==> src/rtl/mem_ctrl.sv <==
// mem_ctrl: arbitrates MEM-stage loads/stores and IF-stage fetches onto a
// byte-wide RAM bus, one byte per cycle, little-endian.
//
// Optional feature macro: IO_BUFFER_FULL_EN
//   When defined, adds io_buffer_full: write beats addressed at or above
//   IO_BASE stall while it is high, and a finished I/O write inserts one
//   extra idle cycle before the next accept.
//
// Ports:
//   clk_in, rst_in            clock, async active-high reset
//   read_mem, write_mem       MEM load/store request (held until done)
//   mem_addr_to_read          MEM byte address
//   mem_data_to_write         store data, byte k = bits [8k+7:8k]
//   data_len                  1, 2 or 4 bytes (3, 5-7 -> 4, 0 ignored)
//   mem_load_done             one-cycle MEM done pulse
//   mem_ctrl_read_in          assembled load data, zero-filled
//   mem_ctrl_busy_state       bit0 serving MEM, bit1 serving IF
//   if_read, if_addr          fetch request and address
//   jump_flush                cancels an in-flight fetch
//   if_done, if_inst          one-cycle fetch done pulse and fetched word
//   io_buffer_full            (IO_BUFFER_FULL_EN only) I/O write back-pressure
//   mem_din                   RAM read data, valid one cycle after mem_a
//   mem_dout, mem_a, mem_wr   RAM write data, address, write enable
module mem_ctrl #(
    parameter logic [31:0] IO_BASE   = 32'h30000,
    parameter int unsigned FETCH_LEN = 4
) (
    input  logic        clk_in,
    input  logic        rst_in,
    input  logic        read_mem,
    input  logic        write_mem,
    input  logic [31:0] mem_addr_to_read,
    input  logic [31:0] mem_data_to_write,
    input  logic [2:0]  data_len,
    output logic        mem_load_done,
    output logic [31:0] mem_ctrl_read_in,
    output logic [1:0]  mem_ctrl_busy_state,
    input  logic        if_read,
    input  logic [31:0] if_addr,
    input  logic        jump_flush,
    output logic        if_done,
    output logic [31:0] if_inst,
`ifdef IO_BUFFER_FULL_EN
    input  logic        io_buffer_full,
`endif
    input  logic [7:0]  mem_din,
    output logic [7:0]  mem_dout,
    output logic [31:0] mem_a,
    output logic        mem_wr
);

    localparam int unsigned CNT_W = 3;

    typedef enum logic [2:0] {IDLE, MEM_RD, MEM_WR, IF_RD, DONE} state_t;

    state_t           state_q;
    logic [31:0]      addr_q;
    logic [31:0]      wdata_q;
    logic [31:0]      buf_q;
    logic [CNT_W-1:0] len_q;
    // Reads: edges seen since accept minus one. Writes: beats issued so far.
    logic [CNT_W-1:0] cnt_q;

    logic [CNT_W-1:0] req_len_c;
    logic [CNT_W-1:0] cnt_inc_c;
    logic [31:0]      beat_addr_c;
    logic [31:0]      next_rd_addr_c;
    logic [7:0]       wr_byte_c;
    logic [1:0]       cap_idx_c;
    logic [31:0]      buf_cap_c;
    logic             io_full_c;
    logic             start_stall_c;
    logic             beat_stall_c;
    logic             accept_ok_c;

    // Normalise requested length; 0 means "no transfer"
    always_comb begin
        req_len_c = 3'd4;
        case (data_len)
            3'd0:    req_len_c = 3'd0;
            3'd1:    req_len_c = 3'd1;
            3'd2:    req_len_c = 3'd2;
            default: req_len_c = 3'd4;
        endcase
    end

    assign cnt_inc_c      = cnt_q + 3'd1;
    assign beat_addr_c    = addr_q + 32'(cnt_q);
    assign next_rd_addr_c = beat_addr_c + 32'd1;
    assign wr_byte_c      = wdata_q[{cnt_q[1:0], 3'b000} +: 8];
    // Byte arriving on mem_din belongs to the address issued two edges ago
    assign cap_idx_c      = 2'(cnt_q - 3'd1);

    always_comb begin
        buf_cap_c = buf_q;
        buf_cap_c[{cap_idx_c, 3'b000} +: 8] = mem_din;
    end

`ifdef IO_BUFFER_FULL_EN
    logic io_q;
    logic hold_q;
    assign io_full_c   = io_buffer_full;
    assign accept_ok_c = !hold_q;
`else
    assign io_full_c   = 1'b0;
    assign accept_ok_c = 1'b1;
`endif

    assign start_stall_c = io_full_c && (mem_addr_to_read >= IO_BASE);
    assign beat_stall_c  = io_full_c && (beat_addr_c >= IO_BASE);

    // Controller FSM with registered bus and handshake outputs
    always_ff @(posedge clk_in or posedge rst_in) begin
        if (rst_in) begin
            state_q             <= IDLE;
            addr_q              <= '0;
            wdata_q             <= '0;
            buf_q               <= '0;
            len_q               <= '0;
            cnt_q               <= '0;
            mem_load_done       <= 1'b0;
            mem_ctrl_read_in    <= '0;
            mem_ctrl_busy_state <= '0;
            if_done             <= 1'b0;
            if_inst             <= '0;
            mem_dout            <= '0;
            mem_a               <= '0;
            mem_wr              <= 1'b0;
`ifdef IO_BUFFER_FULL_EN
            io_q                <= 1'b0;
            hold_q              <= 1'b0;
`endif
        end else begin
            mem_load_done <= 1'b0;
            if_done       <= 1'b0;
            case (state_q)
                IDLE: begin
`ifdef IO_BUFFER_FULL_EN
                    hold_q <= 1'b0;
`endif
                    if (!accept_ok_c) begin
                        state_q <= IDLE;
                    end else if (write_mem || read_mem) begin
                        // A zero-length MEM request is ignored, and still blocks IF
                        if (req_len_c != 3'd0) begin
                            addr_q              <= mem_addr_to_read;
                            len_q               <= req_len_c;
                            wdata_q             <= mem_data_to_write;
                            buf_q               <= '0;
                            mem_ctrl_busy_state <= 2'b01;
                            if (write_mem) begin
                                state_q <= MEM_WR;
`ifdef IO_BUFFER_FULL_EN
                                io_q    <= (mem_addr_to_read >= IO_BASE);
`endif
                                if (start_stall_c) begin
                                    mem_wr <= 1'b0;
                                    cnt_q  <= 3'd0;
                                end else begin
                                    mem_wr   <= 1'b1;
                                    mem_a    <= mem_addr_to_read;
                                    mem_dout <= mem_data_to_write[7:0];
                                    cnt_q    <= 3'd1;
                                end
                            end else begin
                                state_q <= MEM_RD;
                                mem_wr  <= 1'b0;
                                mem_a   <= mem_addr_to_read;
                                cnt_q   <= 3'd0;
                            end
                        end
                    end else if (if_read && !jump_flush) begin
                        state_q             <= IF_RD;
                        addr_q              <= if_addr;
                        len_q               <= 3'(FETCH_LEN);
                        buf_q               <= '0;
                        cnt_q               <= 3'd0;
                        mem_wr              <= 1'b0;
                        mem_a               <= if_addr;
                        mem_ctrl_busy_state <= 2'b10;
                    end
                end

                MEM_RD, IF_RD: begin
                    // A flush seen on any fetch edge, including the last, wins
                    if (state_q == IF_RD && jump_flush) begin
                        state_q             <= IDLE;
                        mem_ctrl_busy_state <= 2'b00;
                    end else begin
                        if (cnt_q != 3'd0) begin
                            buf_q <= buf_cap_c;
                        end
                        if (cnt_inc_c < len_q) begin
                            mem_a <= next_rd_addr_c;
                        end
                        if (cnt_q == len_q) begin
                            state_q             <= DONE;
                            mem_ctrl_busy_state <= 2'b00;
                            if (state_q == MEM_RD) begin
                                mem_load_done    <= 1'b1;
                                mem_ctrl_read_in <= buf_cap_c;
                            end else begin
                                if_done <= 1'b1;
                                if_inst <= buf_cap_c;
                            end
                        end
                        cnt_q <= cnt_inc_c;
                    end
                end

                MEM_WR: begin
                    if (cnt_q == len_q) begin
                        mem_wr              <= 1'b0;
                        mem_load_done       <= 1'b1;
                        mem_ctrl_busy_state <= 2'b00;
                        state_q             <= DONE;
                    end else if (beat_stall_c) begin
                        mem_wr <= 1'b0;
                    end else begin
                        mem_wr   <= 1'b1;
                        mem_a    <= beat_addr_c;
                        mem_dout <= wr_byte_c;
                        cnt_q    <= cnt_inc_c;
`ifdef IO_BUFFER_FULL_EN
                        io_q     <= io_q | (beat_addr_c >= IO_BASE);
`endif
                    end
                end

                DONE: begin
                    // Requester drops its request on done, so no accept here
                    state_q <= IDLE;
`ifdef IO_BUFFER_FULL_EN
                    hold_q  <= io_q;
`endif
                end

                default: state_q <= IDLE;
            endcase
        end
    end

endmodule

==> config.mk <==
export PLATFORM = asap7
export DESIGN_NAME = mem_ctrl
export DESIGN_NICKNAME = d
export VERILOG_FILES = /design/src/rtl/mem_ctrl.sv
export SDC_FILE = /design/constraint.sdc
export NUM_CORES = 1
export LEC_CHECK = 0
export ABC_CLOCK_PERIOD_IN_PS = 1740
export BUFFER_PORTS_ARGS = -buffer_cell BUFx2_ASAP7_75t_R
export CAP_MARGIN = 5
export CORE_ASPECT_RATIO = 1.75
export CORE_MARGIN = 1
export CORE_UTILIZATION = 64
export CORNER = TC
export CTS_BUF_LIST = BUFx8_ASAP7_75t_R
export DETAILED_ROUTE_END_ITERATION = 12
export PLACE_DENSITY = 0.94
export SYNTH_ARGS = -nofsm -noshare
export SYNTH_HDL_FRONTEND = slang
export SYNTH_SLANG_ARGS = --single-unit
==> constraint.sdc <==
# times in ps, capacitances in fF
create_clock -name clk_in -period 1740 [get_ports clk_in]
set_clock_uncertainty 20 [all_clocks]
set_input_delay 174 -clock clk_in [delete_from_list [all_inputs] [get_ports clk_in]]
set_output_delay 174 -clock clk_in [all_outputs]
set_load 0.5 [all_outputs]
==> results of run 1 <==
cell usage after synthesis (6+ instances only):
cell and count:
DFFASRHQNx1 214, INVx1 194, OA21x2 169, AO21x1 121
NAND2x1 107, BUFx2 75, AND2x2 67, OR2x2 55
NOR2x1 47, OR3x1 41, XNOR2x2 37, AO32x1 30
OR4x1 28, AO221x1 23, OA211x2 23, AND3x1 20
XOR2x2 17, OAI21x1 13, AOI21x1 11, OR5x1 11
AO22x1 10, NOR3x1 7, AND4x1 6
stage by stage:
stage / hold slack, ps / total power (W) / setup slack, ps / area [um^2]
2_1_floorplan: 35.1 / 0.000773 / 958 / 196
3_3_place_gp: 37.0 / 0.000843 / 986 / 211
3_5_place_dp: 38.7 / 0.000856 / 969 / 211
4_1_cts: 38.3 / 0.000966 / 1057 / 217
5_1_grt: 39.4 / 0.00100 / 1033 / 217
6_report: 38.2 / 0.000970 / 1053 / 217
area by class of cell:
class                   instances  area, um^2  share of cell area, %
clock buffers                  29        5.07                   2.34
well taps                     166        4.84                   2.23
flip-flops and latches        214        81.1                   37.4
tie cells                     214        9.36                   4.31
inverters                     194        8.53                   3.93
repair buffers                228        16.7                   7.70
clock inverters                15       0.889                  0.410
multi-input cells             873        90.5                   41.7
routing by layer:
layer / GRT usage (%) / routed length, um
M7: 0 / 0
M6: 0 / 1
M5: 4.61 / 216
M4: 3.70 / 577
M3: 31.9 / 2330
M2: 26.1 / 1120
sequential cells by signal, indices dropped and copies added, names as in the netlist, 3 cells and up:
| signal | cells |
|---|---|
| cnt_q | 3 |
| mem_dout | 8 |
| buf_q | 32 |
| if_inst | 32 |
| len_q | 3 |
| mem_ctrl_read_in | 32 |
| state_q | 3 |
| mem_a | 32 |
| addr_q | 32 |
| wdata_q | 32 |
cell families (layout without fill, tap and decap cells):
| family | Yosys count | after routing |
|---|---|---|
| buf+inv | 276 | 466 |
| compound gates | 418 | 418 |
| other cells | 1 | 214 |
| simple gates | 395 | 395 |
| flops | 214 | 214 |
| xor+xnor | 57 | 57 |
| fa+ha+maj | 3 | 3 |
cell usage in the layout, fill, tap and decap left out, types with 3 or more instances in the layout:
master	instances
AND2x2	67
AND3x1	20
AND4x1	6
AND5x1	3
AO21x1	121
AO221x1	23
AO22x1	10
AO32x1	30
AOI21x1	11
AOI22x1	5
BUFx2	221
BUFx3	7
BUFx8	29
DFFASRHQNx1	214
INVx1	198
INVx2	6
INVx4	3
NAND2x1	107
NOR2x1	47
NOR3x1	7
OA211x2	23
OA21x2	169
OA22x2	5
OA31x2	3
OAI21x1	13
OR2x2	55
OR3x1	41
OR4x1	28
OR5x1	11
TIEHIx1	214
XNOR2x2	37
XOR2x2	17
critical path, stage by stage:
cell     delay [ps]
BUFx2            20
NOR2x1          101
AOI21x1         104
OR3x1            55
AND2x2           29
NAND2x1          32
NOR2x1           94
OA211x2          89
AOI21x1          15
final timing paths:
path,startpoint,end,slack (ps)
setup / recovery,write_mem,mem_a[7],1053
hold / removal,mem_ctrl_busy_state[0],mem_ctrl_busy_state[0],38
setup reg to reg,cnt_q[0],mem_a[31],1093
hold reg to reg,mem_ctrl_busy_state[0],mem_ctrl_busy_state[0],38
max in group asynchronous,rst_in,mem_a[5],1386
min in group asynchronous,rst_in,wdata_q[15],110
report_power, final:
group / switching [W] / internal [W]
Sequential: 0.0000561 / 0.000244
Clock: 0.0000532 / 0.0000586
Combinational: 0.000271 / 0.000287
==> metrics.csv, run 1 <==
metric,value,unit
fraction of layout cells with a size suffix above 1,36.8,%
xor-xnor portion of the synthesized cell area,4.93,%
Crit Path Category,primary input to flop,
layout net count,1863,
f_max,1460,MHz
CP Data Arrival Time,725,ps
DR vias,14100,
Tcrit/Tclk final,39.5,%
vias in the first global route,13200,
number of gates resized after CTS,0,
global-route wire length before repair,6590,um
initial core utilization,64.7,%
dpl cells,1889,
Mapped Area,186,um^2
DR vias/cell,7.30,
clock slew at reported path FFs,18,ps
post-CTS setup buffer count,0,
non-filler instance count after layout,1933,
Port Buffers,221,
post-synth top area cell,DFFASRHQNx1,
DRT Pass-1 Iters,4,
CP required,1778,ps
worst reg-to-reg path cell count,9,
Clock Latency Late Sink,82,ps
RePlAce Congestion,0.571,
Final Setup Violations,0,
CTS Buf Count,24,
Area growth syn-to-layout,16.4,%
Inserted Diodes,0,
cell count after synthesis,1364,
aggregate global routing overflow,0,
peak supply drop,1.83,mV
number of warning messages in the yosys log,1,
Syn Area/Cell,0.137,um^2
top cell type's share of synthesized area,43.5,%
RSZ-0062 raised after global routing,no,
clock sink count,214,
clk root buf,BUFx8,
worst-path fanout max,36,
Tmin final,687,ps
htree depth,1,
Post-synth ARST share,100,%
filler instances,1377,
Adder-Cell Fraction of Synth Area,0.250,%
Pleak,144,nW
I/O pin cnt,222,
post-layout util,75.4,%
max_slew headroom,16.3,%
Critical Path End Type,flop,
max_cap viols,0,
Total Wirelength,4250,um
largest net degree at the start of global routing,94,
Final Hold Viols,0,
main combinational cell family by area after synthesis,compound AO/OA/AOI/OAI gates,
synth unique cells,41,
TritonCTS clock tree,done,
PwrDens,4470,nW/um^2
simple-gate share of the synthesized area,19.5,%
Initial DRC Count,397,
DIE AREA,366,um^2
die width,14.9,um
GR Util All Layers,13.7,%
Post-DP HPWL,3210,um
startpoint types,primary input,
"top cells by area, synth","DFFASRHQNx1 44%, OA21x2 9.3%, AO21x1 5.7%",
Max clock buf depth,3,
Die H,24.6,um
TNS Setup,0,ps
Worst-Margin Slew,268,ps
# DRC,0,
Rows,83,
status,finished clean,
hold_buf cts,0,
#FFs+latches synth,214,
sequential cell area fraction in the yosys report,43.5,%
Core Region,288,um^2
Avg WL per Cell,2.20,um
Main synth FF type,DFFASRHQNx1,
Final ANT Viol Nets,0,
Hold Path Depth,1,
worst hold path class,flop to flop,
Compound-Gate Fraction of Synth Area,23.9,%
"Slew Viols, Final",0,
Note: power is estimated with default switching activity, not from simulation.
==> run 2, diff against run 1 <==
ABC_CLOCK_PERIOD_IN_PS = 720   (was 1740)
CORE_UTILIZATION = 59   (was 64)
PLACE_DENSITY = 0.89   (was 0.94)
clock period = 720 ps   (was 1740 ps; I/O delays follow)
==> run 2 against run 1 <==
Via count up 1.6%. Highest routed layer is now M5. Worst hold slack worse by 31 ps. Combinational power up 140%. Critical endpoint is now mem_a[31].
==> metrics.csv, run 2 (synthesis gave the netlist of run 1 again) <==
metric,value,unit
Tcrit/Tclk final,80.6,%
clock slew at reported path FFs,16,ps
"commonest non-fill, non-tap cell in the layout",BUFx2,
"Slew Viols, Final",0,
clk root buf,BUFx8,
Pleak,147,nW
max_slew headroom,28.7,%
Die H,25.5,um
Crit Path Category,flop to flop,
Final WS setup,140,ps
CP Data Arrival Time,625,ps
Final Hold Viols,0,
pre-CTS setup slack,155,ps
non-filler instance count after layout,1976,
CTS Buf Count,23,
Critical Path End Type,flop,
Port Buffers,221,
Area growth syn-to-layout,18.0,%
CP required,765,ps
Inserted Diodes,0,
fraction of layout cells with a size suffix above 1,38.0,%
TritonCTS clock tree,done,
global-route wire length before repair,6870,um
# DRC,0,
Final ANT Viol Nets,0,
status,finished clean,
GR Util All Layers,13.4,%
Rows,86,
peak supply drop,3.45,mV
Final Setup Violations,0,
Max clock buf depth,3,
Post-DP HPWL,3290,um
Worst-Margin Slew,228,ps
initial core utilization,59.9,%
DRT Pass-1 Iters,4,
most frequent cells in the layout,"256 x BUFx2, 214 x DFFASRHQNx1, 214 x TIEHIx1",
Avg WL per Cell,2.23,um
"Design Area, Final",220,um^2
clock sink count,214,
RSZ-0062 raised after global routing,no,
DR vias/cell,7.25,
Tmin final,580,ps
number of gates resized after CTS,0,
final hold slack,7.02,ps
PwrDens,10700,nW/um^2
Post-DP Area,212,um^2
DIE AREA,394,um^2
RePlAce Congestion,0.623,
aggregate global routing overflow,0,
Clock Latency Late Sink,83,ps
Total Wirelength,4400,um
Core Region,311,um^2
layout net count,1902,
htree depth,1,
f_max,1720,MHz
TNS Setup,0,ps
worst-path fanout max,21,
worst hold path class,primary input to flop,
vias in the first global route,13400,
I/O pin cnt,222,
startpoint types,flop,
Initial DRC Count,393,
largest net degree at the start of global routing,93,
DR vias,14300,
die width,15.4,um
dpl cells,1900,
max_cap viols,0,
[run 2: cell types whose count changed in the layout (fill, tap and decap cells not counted), sizes merged]
cell  change
BUF      +39
INV       -2
[run 2: final timing paths]
path	start	to	slack (ps)	cells after the start
worst max-delay path	cnt_q[2]	mem_a[31]	140	9
worst min-delay path	mem_din[0]	buf_q[16]	7	2
worst max register to register	cnt_q[2]	mem_a[31]	140	9
worst min register to register	mem_ctrl_busy_state[0]	mem_ctrl_busy_state[0]	37	1
max in group asynchronous	rst_in	mem_ctrl_busy_state[0]	497	4
min in group asynchronous	rst_in	if_inst[9]	13	3
[run 2: per-layer routing]
layer  GRT usage [%]  wire [um]
M6                 0          0
M7                 0          0
M2              26.7       1250
M3              30.9       2410
M5              4.27        211
M4              2.93        530
[run 2: stage by stage]
stage / total power, W / utilization (%)
2_1_floorplan: 0.00187 / -
3_5_place_dp: 0.00207 / 68.1
3_3_place_gp: 0.00205 / 68.1
4_1_cts: 0.00233 / 70.7
5_1_grt: 0.00242 / 70.7
6_report: 0.00234 / 70.7
[run 2: layout make-up]
cell class	count	area (um^2)
Clock buffer	28	4.90
Clock inverter	13	0.700
Fill cell	1518	91.1
Inverter	194	8.53
Multi-Input combinational cell	873	90.5
Sequential cell	214	81.1
Tap cell	172	5.02
Tie cell	214	9.36
Timing Repair Buffer	268	19.8
[run 2: timing repair]
item	CTS	global route
endpoints found under the hold margin	34	1
endpoints found under the setup margin	0	0
setup buffers	0	0
hold buffers	34	1
[run 2: worst max-delay path, stage by stage (launching register included)]
cell,delay [ps]
DFFASRHQNx1,94
OA222x2,55
OR3x1,94
NOR2x2,43
XNOR2x2,44
AND5x1,61
AND5x2,56
AND4x1,40
XOR2x1,23
OA21x2,21
[run 2: report_power, final]
group	switching (W)	internal (W)
registers	0.000129	0.000590
clock network	0.000124	0.000135
logic	0.000669	0.000696
total	0.000921	0.00142
==> run 3, diff against run 2 <==
ABC_CLOCK_PERIOD_IN_PS = 500   (was 720)
CORE_UTILIZATION = 54   (was 59)
PLACE_DENSITY = 0.86   (was 0.89)
clock period = 500 ps   (was 720 ps; I/O delays follow)
==> run 3 against run 2 <==
Flip-flop and latch count is the same. Critical endpoint is now mem_a[24]. Global-route usage decreased by 0.70 points. Maximum frequency increased by 16%. Largest power group unchanged.
==> metrics.csv, run 3 (synthesis gave the netlist of run 1 again) <==
metric,value,unit
CTS Buf Count,24,
initial core utilization,54.9,%
die width,16.0,um
multi-input logic area,90.8,um^2
Post-DP Area,216,um^2
aggregate global routing overflow,0,
Hold Path Depth,4,
worst reg-to-reg path cell count,11,
worst hold path class,primary input to flop,
M4 Use GR,2.90,%
PwrDens,15200,nW/um^2
I/O pin cnt,222,
Total Wirelength,4570,um
M3 track demand over resource,29.4,%
f_max,2000,MHz
htree depth,1,
max_cap viols,0,
RePlAce Congestion,0.611,
Pleak,161,nW
Final WS setup,1.19,ps
"Design Area, Final",232,um^2
Final ANT Viol Nets,0,
Final Setup Violations,0,
Worst path max stage delay,66,ps
Critical Path End Type,flop,
TritonCTS clock tree,done,
DR vias/cell,7.05,
Tot Pwr,0.00352,W
startpoint types,flop,
"Slew Viols, Final",0,
Max clock buf depth,3,
Tmin final,499,ps
max_slew headroom,37.9,%
Final Hold Viols,0,
DIE AREA,426,um^2
RSZ-0062 raised after global routing,yes,
most frequent cells in the layout,"346 x BUFx2, 214 x DFFASRHQNx1, 214 x TIEHIx1",
clock slew at reported path FFs,17,ps
Initial DRC Count,401,
DR vias,14900,
reg2reg end,mem_a[24],
GR Util All Layers,12.7,%
clk root buf,BUFx8,
Core Region,340,um^2
slowest CP cell,DFFASRHQNx1,
dpl cells,1946,
DRT Pass-1 Iters,6,
non-filler instance count after layout,2120,
global-route wire length before repair,7080,um
top cell family by delay on the critical path,simple AND/OR/NAND/NOR gates,
FF+latch area,81.1,um^2
Top Usage Layer GRT,M3,
Avg WL per Cell,2.15,um
Post-DP HPWL,3360,um
Worst-Margin Slew,199,ps
Crit Path Category,flop to flop,
Port Buffers,221,
Inserted Diodes,0,
"commonest non-fill, non-tap cell in the layout",BUFx2,
Rows,90,
Hold Path End,wdata_q[11],
# DRC,0,
CP dominant cell by count,OR5x1,
reg2reg start,cnt_q[0],
worst-path fanout max,6,
FF-to-FF setup slack,1,ps
CP cell instances,OR2x2 -> FAx1 -> BUFx3 -> MAJx2 -> AND3x1 -> XOR2x2 -> OR5x1 -> OR5x1 -> XNOR2x2 -> AO21x1 -> OA21x2,
Area growth syn-to-layout,24.3,%
clock sink count,214,
CP required,545,ps
status,finished clean,
largest net degree at the start of global routing,88,
peak supply drop,5.03,mV
Tcrit/Tclk final,99.8,%
pre-CTS setup slack,5.50,ps
Hold Crit Start,mem_data_to_write[11],
layout net count,2036,
filler instances,1670,
Clock Latency Late Sink,85,ps
fraction of layout cells with a size suffix above 1,42.3,%
CP Data Arrival Time,543,ps
Worst Path Buf+Inv,1,
Die H,26.6,um
vias in the first global route,13900,
M2 global-route usage,25.0,%
[run 3: changes by cell type in the layout (fill, tap and decap cells not counted), moves of 2 or more]
| cell | previous run | this run |
|---|---|---|
| BUFx2 | 256 | 346 |
| BUFx3 | 11 | 47 |
| BUFx6f | 1 | 7 |
| BUFx8 | 28 | 32 |
| INVx2 | 5 | 1 |
| INVx1 | 199 | 202 |
| INVx3 | 2 | 0 |
[run 3: area by class of cell]
class	count	area share, %
Clock buffer	32	2.42
Clock inverter	12	0.296
Inverter	194	3.69
Multi-Input combinational cell	873	39.2
Sequential cell	214	35.0
Tap cell	180	2.26
Tie cell	214	4.04
Timing Repair Buffer	401	13.1
[run 3: through the flow]
stage | util [%] | setup TNS (ps) | hold WS (ps)
2_1_floorplan | - | -6.60 | 35.1
3_3_place_gp | 63.5 | 0 | 38.2
3_5_place_dp | 63.5 | 0 | 37.4
4_1_cts | 67.8 | 0 | 0.0739
5_1_grt | 68.2 | -10.8 | 0.127
6_report | 68.2 | 0 | 3.91
[run 3: report_power, final]
part	internal [W]	switching [W]
sequential	0.000850	0.000157
combinational	0.00108	0.00103
clock	0.000222	0.000181
total	0.00215	0.00136
[run 3: worst max-delay path by stage]
stage	cells past startpoint	startpoint	end
floorplan	13	cnt_q[0]	mem_a[20]
global placement	10	addr_q[1]	mem_a[31]
detailed placement	11	cnt_q[0]	mem_a[30]
CTS	11	cnt_q[0]	mem_a[28]
global route	11	cnt_q[0]	mem_a[24]
finish	11	cnt_q[0]	mem_a[24]
[run 3: tightest hold or removal path, cell delays in order]
cell and delay [ps]:
BUFx2 15, BUFx2 17, BUFx2 17, OA21x2 22
[run 3: timing repair]
item | in CTS | in global routing
setup buffers | 0 | 5
gates resized for setup | 0 | 2
endpoints found under the setup margin | 0 | 14
hold buffers | 114 | 11
hold endpoints to repair | 183 | 18
[run 3: metal layers]
metal  vias up  wire length [um]
M5           2               205
M1        5492                 -
M2        8089              1350
M6           0                 3
M4         206               483
M3        1150              2520
M7           -                 0
